### config.mk
export PLATFORM = ihp-sg13g2
export DESIGN_NAME = conv_layer_sequencer
export DESIGN_NICKNAME = d
export VERILOG_FILES = /design/src/rtl/conv_layer_sequencer.sv
export SDC_FILE = /design/constraint.sdc
export NUM_CORES = 1
export LEC_CHECK = 0
export ABC_AREA = 1
export BUFFER_PORTS_ARGS = -buffer_cell sg13g2_buf_2
export CAP_MARGIN = 20
export CORE_ASPECT_RATIO = 0.8
export CORE_UTILIZATION = 35
export DETAILED_ROUTE_END_ITERATION = 10
export HOLD_SLACK_MARGIN = 0.05
export PLACE_DENSITY = 0.5
export SYNTH_ARGS = -nofsm -noshare
export SYNTH_HDL_FRONTEND = slang
export SYNTH_SLANG_ARGS = --single-unit
### constraint.sdc
create_clock -name clk -period 1.6 [get_ports clk]
set_input_delay 0.32 -clock clk [delete_from_list [all_inputs] [get_ports clk]]
set_output_delay 0.32 -clock clk [all_outputs]
set_load 0.05 [all_outputs]
### src/rtl/conv_layer_sequencer.sv
// ---------------------------------------------------------------------------
// conv_layer_sequencer
//
// Runs a list of convolution layers back to back on the conv core. A host
// loads per-layer descriptors into a small table. A one-cycle run then walks
// layers 0..num_layers-1. For each layer the sequencer loads the descriptor
// onto the core config outputs, validates it, and pulses core_start. It then
// waits for a rising edge on core_done, guarded by a watchdog.
//
// Ports
//   clk, resetn          clock, asynchronous active-low reset
//   cfg_we/addr/wdata    descriptor write port. Honoured only when the
//                        sequencer is not busy. Packed fields:
//                        [43:41]K [40:27]IC [26:21]IMG_H [20:15]IMG_W
//                        [14:7]OC [6:4]stride [3:0]shift_n
//   num_layers           layers to run, sampled when run is accepted
//   run / abort / err_clr  launch, abort and error-acknowledge controls
//   core_done            done from the core; only its rising edge is used
//   core_start           one-cycle start pulse to the core
//   core_*               descriptor fields driven to the core
//   busy                 high in LOAD, CHECK, START, WAIT and NEXT
//   cur_layer            index of the layer in progress
//   seq_done             one-cycle pulse when the whole list has finished
//   err, err_code        1 bad descriptor, 2 timeout, 3 abort
// ---------------------------------------------------------------------------
module conv_layer_sequencer #(
    parameter int MAX_LAYERS  = 16,
    parameter int LAYER_AW    = 4,
    parameter int TO_W        = 24,
    parameter int TIMEOUT_CYC = 3000000
) (
    input  logic                clk,
    input  logic                resetn,
    input  logic                cfg_we,
    input  logic [LAYER_AW-1:0] cfg_addr,
    input  logic [43:0]         cfg_wdata,
    input  logic [LAYER_AW:0]   num_layers,
    input  logic                run,
    input  logic                abort,
    input  logic                err_clr,
    input  logic                core_done,
    output logic                core_start,
    output logic [2:0]          core_K,
    output logic [13:0]         core_IC,
    output logic [5:0]          core_IMG_H,
    output logic [5:0]          core_IMG_W,
    output logic [7:0]          core_OC,
    output logic [2:0]          core_stride,
    output logic [3:0]          core_shift_n,
    output logic                busy,
    output logic [LAYER_AW-1:0] cur_layer,
    output logic                seq_done,
    output logic                err,
    output logic [1:0]          err_code
);

    typedef enum logic [2:0] {
        S_IDLE, S_LOAD, S_CHECK, S_START, S_WAIT, S_NEXT, S_DONE, S_ERR
    } state_t;

    state_t                state_reg, state_next;
    logic [43:0]           table_reg [MAX_LAYERS];
    logic [MAX_LAYERS-1:0] table_we;
    logic                  tbl_we;
    logic [LAYER_AW-1:0]   idx_reg, idx_next;
    logic [LAYER_AW:0]     num_reg, num_next;
    logic [TO_W-1:0]       wd_reg, wd_next;
    logic [1:0]            err_code_reg, err_code_next;
    logic                  done_d_reg;
    logic                  done_rise;
    logic                  core_start_reg;
    logic                  seq_done_reg;
    logic                  desc_valid;

    logic [2:0]            k_reg;
    logic [13:0]           ic_reg;
    logic [5:0]            h_reg;
    logic [5:0]            w_reg;
    logic [7:0]            oc_reg;
    logic [2:0]            stride_reg;
    logic [3:0]            shift_reg;

    assign busy = (state_reg == S_LOAD) || (state_reg == S_CHECK) ||
                  (state_reg == S_START) || (state_reg == S_WAIT) ||
                  (state_reg == S_NEXT);
    assign err  = (state_reg == S_ERR);

    // ------------------------------------------------------------------
    // Descriptor table. It is cleared by reset, so it is kept in flops
    // rather than RAM.
    // ------------------------------------------------------------------
    assign tbl_we = cfg_we && !busy && (int'(cfg_addr) < MAX_LAYERS);

    genvar gi;
    generate
        for (gi = 0; gi < MAX_LAYERS; gi++) begin : g_we
            assign table_we[gi] = tbl_we && (cfg_addr == LAYER_AW'(gi));
        end
    endgenerate

    always_ff @(posedge clk or negedge resetn) begin
        if (!resetn) begin
            for (int i = 0; i < MAX_LAYERS; i++) table_reg[i] <= '0;
        end else begin
            for (int i = 0; i < MAX_LAYERS; i++)
                if (table_we[i]) table_reg[i] <= cfg_wdata;
        end
    end

    // Validation runs on the registered core fields. This keeps the table
    // mux and the compare chain in separate cycles.
    assign desc_valid = k_reg[0] &&
                        (ic_reg != '0) && (oc_reg != '0) &&
                        (stride_reg >= 3'd1) && (stride_reg <= 3'd4) &&
                        (h_reg >= {3'b000, k_reg}) && (w_reg >= {3'b000, k_reg});

    // A done that is already high when WAIT is entered is not an edge.
    assign done_rise = core_done && !done_d_reg;

    // ------------------------------------------------------------------
    // Next-state logic
    // ------------------------------------------------------------------
    always_comb begin
        state_next    = state_reg;
        idx_next      = idx_reg;
        num_next      = num_reg;
        wd_next       = wd_reg;
        err_code_next = err_code_reg;
        case (state_reg)
            S_IDLE: begin
                if (run) begin
                    if (num_layers != '0) begin
                        // Clamp so that idx can never run past the table.
                        num_next   = (int'(num_layers) > MAX_LAYERS) ?
                                     (LAYER_AW+1)'(MAX_LAYERS) : num_layers;
                        idx_next   = '0;
                        state_next = S_LOAD;
                    end else begin
                        state_next = S_DONE;
                    end
                end
            end
            S_LOAD: begin
                if (abort) begin
                    state_next    = S_ERR;
                    err_code_next = 2'd3;
                end else begin
                    state_next = S_CHECK;
                end
            end
            S_CHECK: begin
                if (abort) begin
                    state_next    = S_ERR;
                    err_code_next = 2'd3;
                end else if (!desc_valid) begin
                    state_next    = S_ERR;
                    err_code_next = 2'd1;
                end else begin
                    state_next = S_START;
                end
            end
            S_START: begin
                wd_next = '0;
                if (abort) begin
                    state_next    = S_ERR;
                    err_code_next = 2'd3;
                end else begin
                    state_next = S_WAIT;
                end
            end
            S_WAIT: begin
                if (abort) begin
                    state_next    = S_ERR;
                    err_code_next = 2'd3;
                end else if (done_rise) begin
                    state_next = S_NEXT;
                end else if (wd_reg == TO_W'(TIMEOUT_CYC - 1)) begin
                    state_next    = S_ERR;
                    err_code_next = 2'd2;
                end else begin
                    wd_next = wd_reg + TO_W'(1);
                end
            end
            S_NEXT: begin
                if (abort) begin
                    state_next    = S_ERR;
                    err_code_next = 2'd3;
                end else if ({1'b0, idx_reg} == num_reg - (LAYER_AW+1)'(1)) begin
                    state_next = S_DONE;
                end else begin
                    idx_next   = idx_reg + LAYER_AW'(1);
                    state_next = S_LOAD;
                end
            end
            S_DONE: state_next = S_IDLE;
            S_ERR: begin
                if (err_clr) begin
                    state_next    = S_IDLE;
                    err_code_next = 2'd0;
                end
            end
            default: state_next = S_IDLE;
        endcase
    end

    // ------------------------------------------------------------------
    // State and datapath registers. core_start and seq_done come straight
    // from flops, so they cannot glitch.
    // ------------------------------------------------------------------
    always_ff @(posedge clk or negedge resetn) begin
        if (!resetn) begin
            state_reg      <= S_IDLE;
            idx_reg        <= '0;
            num_reg        <= '0;
            wd_reg         <= '0;
            err_code_reg   <= '0;
            done_d_reg     <= 1'b0;
            core_start_reg <= 1'b0;
            seq_done_reg   <= 1'b0;
            k_reg          <= '0;
            ic_reg         <= '0;
            h_reg          <= '0;
            w_reg          <= '0;
            oc_reg         <= '0;
            stride_reg     <= '0;
            shift_reg      <= '0;
        end else begin
            state_reg      <= state_next;
            idx_reg        <= idx_next;
            num_reg        <= num_next;
            wd_reg         <= wd_next;
            err_code_reg   <= err_code_next;
            done_d_reg     <= core_done;
            core_start_reg <= (state_next == S_START);
            seq_done_reg   <= (state_next == S_DONE);
            // The core config only changes when a layer is loaded. It
            // holds through WAIT and ERR.
            if (state_reg == S_LOAD && state_next == S_CHECK) begin
                {k_reg, ic_reg, h_reg, w_reg, oc_reg, stride_reg, shift_reg}
                    <= table_reg[idx_reg];
            end
        end
    end

    assign core_start   = core_start_reg;
    assign seq_done     = seq_done_reg;
    assign err_code     = err_code_reg;
    assign cur_layer    = idx_reg;
    assign core_K       = k_reg;
    assign core_IC      = ic_reg;
    assign core_IMG_H   = h_reg;
    assign core_IMG_W   = w_reg;
    assign core_OC      = oc_reg;
    assign core_stride  = stride_reg;
    assign core_shift_n = shift_reg;

endmodule
==> out/metrics.yaml <==
ys_types: 34
detail_route.iter0.violations: 1462
tapCellCount: 0
power_density_nw_per_um2: 1020
grt_use_total: 0.0961
finalNetCount: 4939
via_per_inst: 6.42
synth_top_cell_by_area: "dfrbpq_1"
wl_metal2_um: 83300
drtAntennaViolNets: 0
finalPower_mw: 83.2
wl_um: 171000
combPwrFrac: 0.280
coreArea_sq_um: 191000
p_switching_mw: 22.2
setup.worst_path.start_class: "flop"
die_x_um: 526
internal-power_mw: 61.0
dpl_worst_slack_ns: -0.205
maxCapViolCount: 0
via_count: 31400
period_minus_slack_ns: 1.65
dpl.cell_count: 4753
relSlewSlack: 0.831
synth_xor_xnor_area_share: 0.000859
layout_commonest_cell: "nand2_1"
fp-row-count: 103
p_clk_frac: 0.216
fmax_ghz: 0.605
final_area_sq_um: 81400
synth_area_per_cell_sq_um: 16.5
grt_max_degree: 17
crit_path_max_fanout: 6
synth_top_flop_cell: "dfrbpq_1"
synth_cells: 4092
synth_warnings: 1
start_util: 0.354
fillers: 11600
wl_metal4_um: 2610
placed_area_sq_um: 74700
rsz0062_at_grt: "yes"
leakagePower_nw: 7390
yosysSeqAreaShare: 0.572
seqPwrFrac: 0.505
synth_compound_area_frac: 0.148
design.die.area_sq_um: 225000
ir_drop_mv: 45.4
routedWlPerCell_um: 34.9
cts_made_buffers: 116
status: "complete, but fails checks"
final_hold_viol_count: 0
dr_wl_metal3_um: 85000
end_kind: "flop"
p_sw_frac: 0.267
port_buffers: 113
drive_above_1_share: 0.156
min_period_over_period: 1.03
cts_tree: "built"
grt_pass1_wl_um: 250000
clock_path_buffers: 3
drc: 0
ys_ff_latch: 789
setup_violations: 40
first_global_vias: 32700
r2r_cells: 13
htree_num_levels: 4
clkTransAtPathRegs_ns: 0.03
min_path_type: "in -> reg"
fp.dieH_um: 428
root_buffer: "buf_16"
fin_ws_ns: -0.0518
antenna_cells: 0
globalRouteOverflowTotal: 0
synthToLayoutAreaGrowth_pct: 20.4
clock_latency_ns: 0.36
final_cell_mix: "nand2_1 (906), o21ai_1 (828), dfrbpq_1 (784), buf_1 (477), nand3_1 (364)"
synth_mux_area_frac: 0
synth_comb_area_leader: "simple AND/OR/NAND/NOR gates"
drv_fanout: 1
synth_nets: 4152
worstPathArrival_ns: 1.88
violations: "max-fanout violations, negative setup slack"
antenna_found_initial: 0
slew_viol_final: 0
routabilityCongestion: 0.457
cp_data_required_time_ns: 1.83
hpwlAfterDp_um: 132000
clock_skew_ns: 0.0106
synth.area.top_cells: "dfrbpq_1 (57%), o21ai_1 (11%), nand2_1 (9.9%)"
largest_reg_flops: 704
syn_area_sq_um: 67600
worstSetupPathType: "reg -> reg"
first_pass_iters: 5
worstHoldPathCells: 3
clkSinkCount: 789
fin_cells: 4891
reg2reg_slack_ns: -0.05
synthSimpleGateAreaFrac: 0.212
tightestPinTransition_ns: 0.423
synth.top_cell.area_share: 0.572
num_io_pins: 114
[layout make-up]
cell class / instances / area, sq um / share of cell area
Sequential cell: 789 / 38700 / 0.475
Multi-Input combinational cell: 2825 / 24500 / 0.301
Timing Repair Buffer: 1027 / 11700 / 0.143
Clock buffer: 130 / 5880 / 0.0722
Inverter: 120 / 709 / 0.00872
[power groups by stage]
stage / clock network (mW) / logic [mW] / registers (mW)
after CTS: 18.0 / 23.0 / 42.0
after detailed placement: 0 / 22.2 / 42.1
after global routing: 18.7 / 25.8 / 42.6
final: 17.9 / 23.3 / 42.0
after floorplan: 0 / 12.8 / 42.0
after global placement: 0 / 22.0 / 42.1
[timing repair]
action	CTS	global route
setup endpoints to repair	54	358
pin swaps	15	18
setup buffers	4	5
gates resized for setup	43	67
hold endpoints to repair	1	0
hold buffers	1	0
[synthesized netlist by cell type (9+ instances only)]
cell type  count
a21oi_1      142
a221oi_1      44
a22oi_1       46
and2_1        40
buf_1        169
buf_2         81
buf_4         79
buf_8         26
dfrbpq_1     789
inv_1        109
nand2_1      923
nand2_2       10
nand2b_1     287
nand3_1      364
nor2_1        69
nor2_2         9
nor3_1        17
nor3_2         9
o21ai_1      828
[metrics by stage]
| step | TNS [ns] | hold WS [ns] | util |
|---|---|---|---|
| after detailed placement | -7.76 | 0.278 | 0.391 |
| after CTS | -1.98 | 0.0762 | 0.424 |
| final | -0.941 | 0.153 | 0.426 |
| after global routing | -7.52 | 0.0775 | 0.426 |
| after floorplan | 0 | 0.265 | - |
| after global placement | -8.00 | 0.274 | 0.391 |
[worst paths after layout]
check,from,to
max in group asynchronous,resetn,table_reg[576]$_DFFE_PN0P_
setup / recovery,core_IMG_W[0]$_DFFE_PN0P_,core_OC[4]$_DFFE_PN0P_
setup reg to reg,core_IMG_W[0]$_DFFE_PN0P_,core_OC[4]$_DFFE_PN0P_
min in group asynchronous,resetn,table_reg[255]$_DFFE_PN0P_
hold reg to reg,table_reg[491]$_DFFE_PN0P_,table_reg[491]$_DFFE_PN0P_
hold / removal,num_layers[0],num_reg[0]$_DFFE_PN0P_
[worst max-delay path: stages, from the launching register on]
cell	delay, ns
dfrbpq_1	0.21
a21oi_1	0.08
o21ai_1	0.36
nand2_1	0.11
nor2b_1	0.07
nand2_1	0.07
nand2_1	0.04
nand2b_1	0.07
nor2b_2	0.07
nand2_2	0.06
buf_8	0.11
buf_16	0.10
buf_8	0.08
o21ai_1	0.09
[metal layers]
metal   global-route usage  share of wire
Metal3               0.175           0.50
Metal2               0.211           0.49
Metal5                   0        0.00012
Metal4                   0          0.015
[cell families after synthesis]
logic type | after synthesis
compound gates | 1062
xor+xnor | 4
buf+inv | 478
flops | 789
simple gates | 1759
Note: power is estimated with default switching activity, not from simulation.
